[config.mk]
export PLATFORM = asap7
export DESIGN_NAME = softmax_driver_flat
export DESIGN_NICKNAME = d
export VERILOG_FILES = /design/src/rtl/softmax_driver_if.sv /design/src/rtl/softmax_driver.sv /design/src/flat_wrapper.sv
export SDC_FILE = /design/constraint.sdc
export NUM_CORES = 1
export LEC_CHECK = 0
export BUFFER_PORTS_ARGS = -buffer_cell BUFx2_ASAP7_75t_R
export CORE_MARGIN = 1.2
export CORE_UTILIZATION = 45
export CORNER = TC
export CTS_CLUSTER_SIZE = 8
export DETAILED_ROUTE_END_ITERATION = 6
export PLACE_DENSITY = 0.74
export RECOVER_POWER = 50
export SLEW_MARGIN = 0
export SYNTH_ARGS = -nofsm -noshare
export SYNTH_HDL_FRONTEND = slang
export SYNTH_SLANG_ARGS = --single-unit
[constraint.sdc]
# times in ps, capacitances in fF
create_clock -name clk -period 504 [get_ports clk]
set_input_delay 50.4 -clock clk [delete_from_list [all_inputs] [get_ports clk]]
set_output_delay 50.4 -clock clk [all_outputs]
set_load 2 [all_outputs]
[src/rtl/softmax_driver_if.sv]
// Host-side command/result stream bundle for softmax_driver.
//   cmd_*  : host -> driver command stream (valid/ready), op + one 64-bit word
//   res_*  : driver -> host result stream (valid/ready), one vector/row + last flag
// master = host/DMA side, slave = driver side.
interface softmax_driver_if #(
  parameter int W = 64
);
  logic         cmd_valid;
  logic         cmd_ready;
  logic [1:0]   cmd_op;
  logic [W-1:0] cmd_data;
  logic         res_valid;
  logic         res_ready;
  logic [W-1:0] res_data;
  logic         res_last;

  modport master (
    output cmd_valid, cmd_op, cmd_data, res_ready,
    input  cmd_ready, res_valid, res_data, res_last
  );

  modport slave (
    input  cmd_valid, cmd_op, cmd_data, res_ready,
    output cmd_ready, res_valid, res_data, res_last
  );
endinterface

[src/rtl/softmax_driver.sv]
// softmax_driver: command-side initiator for one softmax engine.
// Turns host commands into the engine's lut_wr / execute / fetch / mode / in
// timing and captures the engine's out bus into a single-entry result stream.
// Ports:
//   clk, reset    shared clock, synchronous active-high reset
//   bus (slave)   cmd_valid/ready/op/data in, res_valid/ready/data/last out
//   err_partial   one-cycle pulse when buffered block rows are dropped
//   busy          FSM not idle, or a result is pending
//   sm_in, sm_lut_wr, sm_execute, sm_fetch, sm_mode   registered engine controls
//   sm_out        engine output bus
// Ops: 0/1 LUT lsb/msb word, 2 mode-0 vector, 3 mode-1 row beat (8 per block).
module softmax_driver #(
  parameter int bw       = 8,
  parameter int col      = 8,
  parameter int LUT_GAP  = 10,
  parameter int RUN0_LEN = 9
)(
  input  logic                clk,
  input  logic                reset,
  softmax_driver_if.slave     bus,
  output logic                err_partial,
  output logic                busy,
  output logic [col*bw-1:0]   sm_in,
  output logic [1:0]          sm_lut_wr,
  output logic                sm_execute,
  output logic                sm_fetch,
  output logic                sm_mode,
  input  logic [col*bw-1:0]   sm_out
);
  localparam int W         = col * bw;
  localparam int RW        = (col > 1) ? $clog2(col) : 1;
  // Last R_EXEC cycle: rows land on T2..T(col+1), then the engine needs
  // a few more cycles before the first fetch.
  localparam int EXEC_LAST = col + 5;
  localparam int FETCH_LEN = 5;
  localparam int CMAX_A    = (LUT_GAP > RUN0_LEN) ? LUT_GAP : RUN0_LEN;
  localparam int CMAX      = (CMAX_A > EXEC_LAST + 1) ? CMAX_A : EXEC_LAST + 1;
  localparam int CW        = $clog2(CMAX + 1);

  typedef enum logic [2:0] {
    IDLE, LUT_ISSUE, LUT_WAIT, V_RUN, R_EXEC, R_FETCH, R_HOLD
  } state_t;

  state_t              state, state_d;
  logic [CW-1:0]       cyc, cyc_d;      // phase counter, meaning depends on state
  logic [RW-1:0]       cnt, cnt_d;      // buffered row beats
  logic [RW-1:0]       row, row_d;      // row being fetched
  logic [W-1:0]        sm_in_d;
  logic [1:0]          lut_wr_d;
  logic                exec_d, fetch_d, mode_d;
  logic                res_vld, rv_d;
  logic [W-1:0]        res_dat, rd_d;
  logic                res_lst, rl_d;
  logic                buf_we;
  logic [col-1:0][W-1:0] rows;
  logic [RW-1:0]       ld_idx;
  logic                cmd_ready, acc, res_acc;

  assign cmd_ready   = (state == IDLE) & ~res_vld & ~reset;
  assign acc         = bus.cmd_valid & cmd_ready;
  assign res_acc     = res_vld & bus.res_ready;
  assign err_partial = acc & (bus.cmd_op != 2'd3) & (cnt != '0);
  assign busy        = (state != IDLE) | res_vld;
  assign ld_idx      = RW'(cyc - CW'(1));

  assign bus.cmd_ready = cmd_ready;
  assign bus.res_valid = res_vld;
  assign bus.res_data  = res_dat;
  assign bus.res_last  = res_lst;

  always_comb begin
    state_d  = state;
    cyc_d    = cyc;
    cnt_d    = cnt;
    row_d    = row;
    sm_in_d  = sm_in;
    lut_wr_d = 2'b00;
    exec_d   = 1'b0;
    fetch_d  = 1'b0;
    mode_d   = sm_mode;
    rv_d     = res_vld & ~bus.res_ready;
    rd_d     = res_dat;
    rl_d     = res_lst;
    buf_we   = 1'b0;
    case (state)
      IDLE: if (acc) begin
        if (bus.cmd_op != 2'd3) cnt_d = '0;   // partial block dropped
        case (bus.cmd_op)
          2'd0, 2'd1: begin
            sm_in_d  = bus.cmd_data;
            lut_wr_d = (bus.cmd_op == 2'd0) ? 2'b01 : 2'b10;
            state_d  = LUT_ISSUE;
          end
          2'd2: begin
            sm_in_d = bus.cmd_data;
            mode_d  = 1'b0;
            exec_d  = 1'b1;
            cyc_d   = '0;
            state_d = V_RUN;
          end
          default: begin
            buf_we = 1'b1;
            if (cnt == RW'(col - 1)) begin
              cnt_d   = '0;
              mode_d  = 1'b1;
              exec_d  = 1'b1;
              cyc_d   = '0;
              state_d = R_EXEC;
            end else begin
              cnt_d = cnt + RW'(1);
            end
          end
        endcase
      end
      LUT_ISSUE: begin
        cyc_d   = '0;
        state_d = LUT_WAIT;
      end
      LUT_WAIT: begin
        cyc_d = cyc + CW'(1);
        if (cyc == CW'(LUT_GAP - 2)) state_d = IDLE;
      end
      V_RUN: begin
        exec_d = 1'b1;
        cyc_d  = cyc + CW'(1);
        if (cyc == CW'(RUN0_LEN - 1)) begin
          // result is visible on the first cycle execute is low
          exec_d  = 1'b0;
          rv_d    = 1'b1;
          rd_d    = sm_out;
          rl_d    = 1'b1;
          state_d = IDLE;
        end
      end
      R_EXEC: begin
        cyc_d = cyc + CW'(1);
        // row k is loaded at the end of T(k+1) so it is on sm_in during T(k+2)
        if (cyc >= CW'(1) && cyc <= CW'(col)) sm_in_d = rows[ld_idx];
        if (cyc == CW'(EXEC_LAST)) begin
          fetch_d = 1'b1;
          cyc_d   = '0;
          row_d   = '0;
          state_d = R_FETCH;
        end
      end
      R_FETCH: begin
        fetch_d = 1'b1;
        cyc_d   = cyc + CW'(1);
        // capture so the row's result is presented on F4; the register is
        // always free here because a row only starts once it has drained
        if (cyc == CW'(FETCH_LEN - 2)) begin
          rv_d = 1'b1;
          rd_d = sm_out;
          rl_d = (row == RW'(col - 1));
        end
        if (cyc == CW'(FETCH_LEN - 1)) begin
          cyc_d = '0;
          if (row == RW'(col - 1)) begin
            fetch_d = 1'b0;
            state_d = IDLE;
          end else if (res_acc) begin
            row_d = row + RW'(1);         // back-to-back next row
          end else begin
            fetch_d = 1'b0;
            state_d = R_HOLD;
          end
        end
      end
      R_HOLD: begin
        if (res_acc) begin
          fetch_d = 1'b1;
          cyc_d   = '0;
          row_d   = row + RW'(1);
          state_d = R_FETCH;
        end
      end
      default: state_d = IDLE;
    endcase
  end

  always_ff @(posedge clk) begin
    if (reset) begin
      state      <= IDLE;
      cyc        <= '0;
      cnt        <= '0;
      row        <= '0;
      sm_in      <= '0;
      sm_lut_wr  <= '0;
      sm_execute <= 1'b0;
      sm_fetch   <= 1'b0;
      sm_mode    <= 1'b0;
      res_vld    <= 1'b0;
      res_dat    <= '0;
      res_lst    <= 1'b0;
    end else begin
      state      <= state_d;
      cyc        <= cyc_d;
      cnt        <= cnt_d;
      row        <= row_d;
      sm_in      <= sm_in_d;
      sm_lut_wr  <= lut_wr_d;
      sm_execute <= exec_d;
      sm_fetch   <= fetch_d;
      sm_mode    <= mode_d;
      res_vld    <= rv_d;
      res_dat    <= rd_d;
      res_lst    <= rl_d;
    end
  end

  // Row buffer holds data only; its contents are meaningless until written.
  always_ff @(posedge clk) begin
    if (buf_we) rows[cnt] <= bus.cmd_data;
  end
endmodule

[src/flat_wrapper.sv]
// flat-port wrapper written by rule: the top's interface ports become plain ports
module softmax_driver_flat 
#(
  parameter int bw       = 8,
  parameter int col      = 8,
  parameter int LUT_GAP  = 10,
  parameter int RUN0_LEN = 9
)
  (clk, reset, err_partial, busy, sm_in, sm_lut_wr, sm_execute, sm_fetch, sm_mode, sm_out, bus_cmd_valid, bus_cmd_op, bus_cmd_data, bus_res_ready, bus_cmd_ready, bus_res_valid, bus_res_data, bus_res_last);
  softmax_driver_if #(.W(64)) bus_i ();
  input  logic clk;
  input  logic reset;
  output logic err_partial;
  output logic busy;
  output logic [col*bw-1:0] sm_in;
  output logic [1:0] sm_lut_wr;
  output logic sm_execute;
  output logic sm_fetch;
  output logic sm_mode;
  input  logic [col*bw-1:0] sm_out;
  input wire logic [$bits(bus_i.cmd_valid)-1:0] bus_cmd_valid;
  input wire logic [$bits(bus_i.cmd_op)-1:0] bus_cmd_op;
  input wire logic [$bits(bus_i.cmd_data)-1:0] bus_cmd_data;
  input wire logic [$bits(bus_i.res_ready)-1:0] bus_res_ready;
  output wire logic [$bits(bus_i.cmd_ready)-1:0] bus_cmd_ready;
  output wire logic [$bits(bus_i.res_valid)-1:0] bus_res_valid;
  output wire logic [$bits(bus_i.res_data)-1:0] bus_res_data;
  output wire logic [$bits(bus_i.res_last)-1:0] bus_res_last;
  assign bus_i.cmd_valid = bus_cmd_valid;
  assign bus_i.cmd_op = bus_cmd_op;
  assign bus_i.cmd_data = bus_cmd_data;
  assign bus_i.res_ready = bus_res_ready;
  assign bus_cmd_ready = bus_i.cmd_ready;
  assign bus_res_valid = bus_i.res_valid;
  assign bus_res_data = bus_i.res_data;
  assign bus_res_last = bus_i.res_last;
  softmax_driver #(.bw(bw), .col(col), .LUT_GAP(LUT_GAP), .RUN0_LEN(RUN0_LEN)) u_core (.clk(clk), .reset(reset), .bus(bus_i), .err_partial(err_partial), .busy(busy), .sm_in(sm_in), .sm_lut_wr(sm_lut_wr), .sm_execute(sm_execute), .sm_fetch(sm_fetch), .sm_mode(sm_mode), .sm_out(sm_out));
endmodule
==> out/summary.json, run 1 <==
{
  "final_layout": {
    "regArea_sq_um": 193,
    "n_fill_cell": 4491,
    "layout_commonest_cell": "DFFHQNx1_ASAP7_75t_R",
    "post_layout_nonfiller_instances": 3824,
    "final_layout_size_suffix_gt1_frac": 0.473,
    "layout.cells.most_common_list": "DFFHQNx1_ASAP7_75t_R (658), BUFx2_ASAP7_75t_R (594), NAND2x1_ASAP7_75t_R (583), OA21x2_ASAP7_75t_R (520), AND2x2_ASAP7_75t_R (202)",
    "areaGrowthSynthToFinish_pct": 13.5,
    "num_antenna_cells": 0,
    "multiInputGateArea_sq_um": 207,
    "layout.nets": 3655,
    "design_area_sq_um": 493
  },
  "cts": {
    "insertion_delay_ps": 107,
    "cts_buffer_depth": 3,
    "cts_hold_buf": 297,
    "post-cts-setup-buffer-count": 0,
    "cts_num_sinks": 660,
    "post_cts.resized_instances": 0,
    "cts-htree-levels": 3,
    "cts.reportedPaths.clkPinSlew_ps": 11,
    "cts_tree": "done",
    "cts_made_buffers": 92,
    "ctsRootBufferMaster": "BUFx8_ASAP7_75t_R"
  },
  "floorplanning": {
    "core_region_area_sq_um": 954,
    "die_w_um": 33.5,
    "floorplan.rows": 114,
    "die_height_um": 33.5,
    "floorplan_die_area_sq_um": 1120,
    "starting_density_of_the_core": 0.456,
    "io_pins": 272
  },
  "sta": {
    "drv_slew": 18,
    "tightestPinTransition_ps": 326,
    "max-slew-margin-rel": -0.0182,
    "unrepaired_setup_endpoints_after_global_routing": "false",
    "post-route-period-util": 0.916,
    "max_freq_ghz": 2.17,
    "report.final.setup_viol": 0,
    "hold_viol_final": 0,
    "final_period_minus_worst_setup_slack_ps": 462,
    "finalSetupTns_ps": 0,
    "fin_skew_ps": 14.4
  },
  "grt": {
    "grt_first_pass_wirelength_um": 15200,
    "use_m3": 0.213,
    "grt_max_degree": 124,
    "grt.busiest_layer": "M2",
    "grtUsagem4": 0.0227,
    "grt.overflow.total": 0,
    "use_m2": 0.253,
    "first_global_vias": 28100,
    "grt.total_usage": 0.105
  },
  "logic_synthesis": {
    "synthDominantCellAreaShare": 0.443,
    "yosysSeqAreaShare": 0.443,
    "syn_avg_cell_area_sq_um": 0.138,
    "synth_area_leaders": "DFFHQNx1_ASAP7_75t_R (44%), OA21x2_ASAP7_75t_R (12%), NAND2x1_ASAP7_75t_R (12%), OA222x2_ASAP7_75t_R (5.1%), BUFx2_ASAP7_75t_R (4.8%)",
    "synth_area_sq_um": 435,
    "yosys_cell_types": 36,
    "yosys.area.top_type": "DFFHQNx1_ASAP7_75t_R",
    "yosys_warnings": 1,
    "yosys_register_bits": 660,
    "syn_nets": 3275,
    "syn_inst": 3141
  },
  "min_path": {
    "min-delay-path-class": "input port to flop"
  },
  "routing": {
    "routedWlPerCell_um": 2.63,
    "drc_errors": 0,
    "via_count": 31000,
    "wirelength_um": 10100,
    "postRouteAntennaNets": 0,
    "drt-pass1-iter-count": 4,
    "dr.first_iter.drc_count": 544,
    "via_per_inst": 8.10
  },
  "flow_run": {
    "cap_violations": 0
  },
  "placement": {
    "placed_area_sq_um": 441,
    "place_congestion": 0.547,
    "placement.io_buffers": 271,
    "dp_cells": 3416,
    "hpwl_um": 5550
  },
  "pwr": {
    "static-leakage-power_nw": 495,
    "maximum_vdd_drop_uv": 5650,
    "p_total_mw": 5.39,
    "pwr_density_cell_nw_per_um2": 10900
  },
  "setup_path": {
    "cp.required_ps": 587,
    "critPathMaxFanout": 84,
    "setup.worst_path.end_class": "flop",
    "crit_type": "flop to flop",
    "critical_path_arrival_ps": 545,
    "setup.worst_path.start_class": "flop"
  },
  "outcome": {
    "violations": "max-slew violations",
    "outcome": "complete, but fails checks"
  }
}
critical path, cell delays in order, from the launching register on:
cell                  delay (ps)
DFFHQNx1_ASAP7_75t_R          58
BUFx2_ASAP7_75t_R             39
INVx1_ASAP7_75t_R             40
AOI211x1_ASAP7_75t_R          34
AO22x1_ASAP7_75t_R            53
BUFx3_ASAP7_75t_R            104
OA211x2_ASAP7_75t_R           61
power breakdown:
group	leakage (nW)	internal [mW]	switching [mW]
Sequential	143	1.90	0.135
Clock	47.9	1.23	0.696
Combinational	304	0.697	0.727
Total	495	3.83	1.56
final timing paths:
check	start	end	slack, ps	depth (start not counted)
worst max register to register	u_core.state[2]	u_core.bus.res_data[6]	42	6
worst min-delay path	bus_cmd_data[50]	u_core.rows[114]	7	3
worst min register to register	u_core.sm_in[34]	u_core.sm_in[34]	62	1
worst max-delay path	u_core.state[2]	u_core.bus.res_data[6]	42	6
layout make-up:
type / instances / share of cell area
multi-input combinational: 1986 / 0.420
sequential: 660 / 0.390
timing repair buffer: 627 / 0.0957
clock buffer: 104 / 0.0594
tap: 286 / 0.0169
inverter: 154 / 0.0138
clock inverter: 7 / 0.00429
logic make-up (layout without fill, tap and decap cells):
family / count (synthesis) / after routing / share of synthesized area
AOI/OAI and AO/OA: 1006 / 1006 / 0.275
and+or+nand+nor: 978 / 978 / 0.201
DFF: 660 / 660 / 0.443
buffers and inverters: 495 / 892 / 0.0812
xor gates and xnor gates: 2 / 2 / 0.000738
through the flow:
stage | hold WS, ps | setup WS (ps) | utilization
after global routing | 0.833 | 39.8 | 0.517
after detailed placement | 60.5 | 86.9 | 0.462
after global placement | 61.2 | 91.6 | 0.462
final | 6.61 | 42.5 | 0.517
after CTS | 0.319 | 77.0 | 0.518
after floorplan | 52.3 | 191 | -
cells in the mapped netlist:
library cell / instances
DFFHQNx1_ASAP7_75t_R: 660
AND4x1_ASAP7_75t_R: 66
XNOR2x2_ASAP7_75t_R: 2
BUFx2_ASAP7_75t_R: 286
AND5x1_ASAP7_75t_R: 2
INVx1_ASAP7_75t_R: 153
OA211x2_ASAP7_75t_R: 70
AOI211x1_ASAP7_75t_R: 3
OA222x2_ASAP7_75t_R: 127
OAI21x1_ASAP7_75t_R: 3
OA22x2_ASAP7_75t_R: 1
OA31x2_ASAP7_75t_R: 3
AO32x1_ASAP7_75t_R: 6
AND3x1_ASAP7_75t_R: 12
NAND3x1_ASAP7_75t_R: 1
NOR3x1_ASAP7_75t_R: 2
AO22x1_ASAP7_75t_R: 2
AOI22x1_ASAP7_75t_R: 2
AO21x1_ASAP7_75t_R: 136
BUFx6f_ASAP7_75t_R: 10
AND2x2_ASAP7_75t_R: 202
OR2x2_ASAP7_75t_R: 6
AO221x1_ASAP7_75t_R: 2
AOI21x1_ASAP7_75t_R: 67
OR3x1_ASAP7_75t_R: 78
BUFx12f_ASAP7_75t_R: 11
BUFx3_ASAP7_75t_R: 22
BUFx4f_ASAP7_75t_R: 12
NAND2x2_ASAP7_75t_R: 1
OR5x1_ASAP7_75t_R: 5
NOR2x1_ASAP7_75t_R: 7
AOI221x1_ASAP7_75t_R: 64
INVx3_ASAP7_75t_R: 1
NAND2x1_ASAP7_75t_R: 583
OR4x1_ASAP7_75t_R: 13
OA21x2_ASAP7_75t_R: 520
metal layers:
| layer | part of all wire | wire, um |
|---|---|---|
| M2 | 0.38 | 3840 |
| M3 | 0.48 | 4870 |
| M4 | 0.10 | 1030 |
| M5 | 0.032 | 327 |
| M6 | 0 | 0 |
| M7 | 0 | 0 |
flip-flops by register name, indices dropped and copies added (netlist names), 2 cells and up:
name                 cells
u_core.state             3
u_core.cyc               4
u_core.row               3
u_core.bus.res_data     64
u_core.sm_lut_wr         2
u_core.rows            512
u_core.sm_in            64
u_core.cnt               3
No activity file was read; power rests on OpenSTA's default activity.
==> run 2: changes to the inputs <==
- CORE_MARGIN: 1.2 -> default
==> out/summary.json, run 2 (synthesis results as in run 1) <==
{
  "cts": {
    "post_cts.resized_instances": {"value": 0, "change": "unchanged"},
    "post-cts-setup-buffer-count": {"value": 0, "change": "unchanged"},
    "cts_num_sinks": {"value": 660, "change": "unchanged"},
    "cts.reportedPaths.clkPinSlew": {"value": 11, "unit": "ps", "change": "about the same"},
    "insertion_delay": {"value": 107, "unit": "ps", "change": "about the same"},
    "cts_buffer_depth": {"value": 3, "change": "unchanged"},
    "cts_hold_buf": {"value": 283, "change": "-4.7%"},
    "cts-htree-levels": {"value": 3, "change": "unchanged"},
    "cts_made_buffers": {"value": 92, "change": "unchanged"},
    "ctsRootBufferMaster": "BUFx8_ASAP7_75t_R",
    "cts_tree": "done"
  },
  "sta": {
    "final.hold.worst_slack": {"value": 10.8, "unit": "ps", "change": "+4.19 ps"},
    "unrepaired_setup_endpoints_after_global_routing": "false",
    "tightestPinTransition": {"value": 419, "unit": "ps", "change": "+93.3 ps"},
    "post-route-period-util": {"value": 0.917, "change": "+0.00172"},
    "report.final.setup_viol": {"value": 0, "change": "unchanged"},
    "hold_viol_final": {"value": 0, "change": "unchanged"},
    "finalSetupTns": {"value": 0, "unit": "ps", "change": "unchanged"},
    "fin_skew": {"value": 15.4, "unit": "ps", "change": "+0.982 ps"},
    "final_period_minus_worst_setup_slack": {"value": 462, "unit": "ps", "change": "+0.867 ps"},
    "max-slew-margin-rel": {"value": -0.310, "change": "-0.292"},
    "max_freq": {"value": 2.16, "unit": "GHz", "change": "-0.19%"},
    "drv_slew": {"value": 97, "change": "+79"}
  },
  "routing": {
    "dr.first_iter.drc_count": {"value": 535, "change": "-1.7%"},
    "drt-pass1-iter-count": {"value": 5, "change": "+1"},
    "via_per_inst": {"value": 8.07, "change": "-0.29%"},
    "wirelength": {"value": 9960, "unit": "um", "change": "-1.1%"},
    "postRouteAntennaNets": {"value": 0, "change": "unchanged"},
    "via_count": {"value": 30800, "change": "-0.61%"},
    "drc_errors": {"value": 0, "change": "unchanged"},
    "routedWlPerCell": {"value": 2.61, "unit": "um", "change": "-0.77%"}
  },
  "grt": {
    "grt.overflow.total": {"value": 0, "change": "unchanged"},
    "first_global_vias": {"value": 28000, "change": "-0.36%"},
    "grt_first_pass_wirelength": {"value": 15100, "unit": "um", "change": "-0.68%"},
    "grt_max_degree": {"value": 108, "change": "-13%"},
    "grt.total_usage": {"value": 0.106, "change": "+0.00149"}
  },
  "final_layout": {
    "max_flop_register": "u_core.rows",
    "largest_register_ffs": {"value": 512, "change": "unchanged"},
    "final_layout_size_suffix_gt1_frac": {"value": 0.472, "change": "-0.00179"},
    "n_fill_cell": {"value": 4623, "change": "+2.9%"},
    "num_antenna_cells": {"value": 0, "change": "unchanged"},
    "layout.nets": {"value": 3633, "change": "-0.60%"},
    "layout_commonest_cell": "DFFHQNx1_ASAP7_75t_R",
    "layout.cells.most_common_list": "DFFHQNx1_ASAP7_75t_R (658), NAND2x1_ASAP7_75t_R (583), BUFx2_ASAP7_75t_R (582), OA21x2_ASAP7_75t_R (520), AND2x2_ASAP7_75t_R (202)",
    "areaGrowthSynthToFinish": {"value": 13.4, "unit": "%", "change": "about the same"}
  },
  "pwr": {
    "pwr_density_cell": {"value": 11000, "unit": "nW/um^2", "change": "+0.44%"},
    "p_total": {"value": 5.41, "unit": "mW", "change": "+0.40%"},
    "static-leakage-power": {"value": 495, "unit": "nW", "change": "+0.15%"},
    "maximum_vdd_drop": {"value": 4380, "unit": "uV", "change": "-22%"}
  },
  "min_path": {
    "min-delay-path-class": "input port to flop"
  },
  "setup_path": {
    "critical_path.max_stage_delay": {"value": 81, "unit": "ps", "change": "-23 ps"},
    "cp.required": {"value": 588, "unit": "ps", "change": "about the same"},
    "setup.worst_path.end_class": "flop",
    "critical-path-slowest-cell": "OR5x1_ASAP7_75t_R",
    "setup.worst_path.start_class": "flop",
    "crit_type": "flop to flop",
    "critical_path_arrival": {"value": 546, "unit": "ps", "change": "about the same"},
    "critPathMaxFanout": {"value": 76, "change": "-9.5%"},
    "critical_path.cell_chain": "INVx1, OR5x1, OR4x1, BUFx3, NAND2x1, OA21x2"
  },
  "floorplanning": {
    "die_height": {"value": 33.1, "unit": "um", "change": "-1.2%"},
    "io_pins": {"value": 272, "change": "unchanged"},
    "core_region_area": {"value": 956, "unit": "sq um", "change": "+0.17%"},
    "floorplan_die_area": {"value": 1090, "unit": "sq um", "change": "-2.4%"},
    "starting_density_of_the_core": {"value": 0.455, "change": "-0.000792"},
    "die_w": {"value": 33.1, "unit": "um", "change": "-1.2%"},
    "floorplan.rows": {"value": 114, "change": "unchanged"}
  },
  "outcome": {
    "outcome": "complete, but fails checks",
    "violations": "max-slew violations"
  },
  "placement": {
    "placement.io_buffers": {"value": 271, "change": "unchanged"},
    "place_congestion": {"value": 0.556, "change": "+1.6%"},
    "hpwl": {"value": 5410, "unit": "um", "change": "-2.6%"}
  },
  "flow_run": {
    "cap_violations": {"value": 0, "change": "unchanged"}
  }
}
run 2: changes by cell type in the layout (fill, tap and decap cells not counted), sizes merged:
| cell | change |
|---|---|
| BUF | -11 |
| INV | -1 |
run 2: where the power goes:
| part | switching, mW | leakage [nW] | total (mW) | internal, mW |
|---|---|---|---|---|
| clock network | 0.703 | 48.5 | 1.95 | 1.25 |
| registers | 0.135 | 143 | 2.03 | 1.90 |
| logic | 0.721 | 304 | 1.42 | 0.697 |
run 2: final timing paths:
path,from,to,slack [ps],cells past startpoint
setup / recovery,u_core.bus.res_valid,u_core.rows[336],42,6
hold / removal,sm_out[9],u_core.bus.res_data[9],11,4
setup reg to reg,u_core.bus.res_valid,u_core.rows[336],42,6
hold reg to reg,u_core.sm_in[58],u_core.sm_in[58],61,1
run 2: metrics by stage:
stage | cell area (sq um) | setup slack, ps | util | cells
after detailed placement | 441 | 91.8 | 0.461 | 3408
after floorplan | 435 | 191 | - | 3141
after global placement | 441 | 97.7 | 0.461 | 3408
after CTS | 494 | 62.3 | 0.516 | 3812
final | 493 | 41.6 | 0.516 | 3812
after global routing | 493 | 34.5 | 0.516 | 3812
run 2: area by class of cell:
cell class,count,area [sq um],share of cell area
Clock buffer,115,30.1,0.0611
Clock inverter,6,2.08,0.00423
Inverter,154,6.81,0.0138
Multi-Input combinational cell,1986,207,0.420
Sequential cell,660,193,0.390
Tap cell,286,8.34,0.0169
Timing Repair Buffer,605,46.2,0.0937
run 2: per-layer routing:
layer  GRT usage  wire [um]
M6             0          0
M3         0.213       4750
M2         0.252       3820
M7      0.000605          6
M4        0.0255       1040
M5        0.0282        351
run 2: critical path, delay by kind of cell, from the launching register on:
| family | cells | cell delay (ps) |
|---|---|---|
| DFF | 1 | 73 |
| and+or+nand+nor | 3 | 173 |
| buffers and inverters | 2 | 118 |
| AOI/OAI and AO/OA | 1 | 28 |
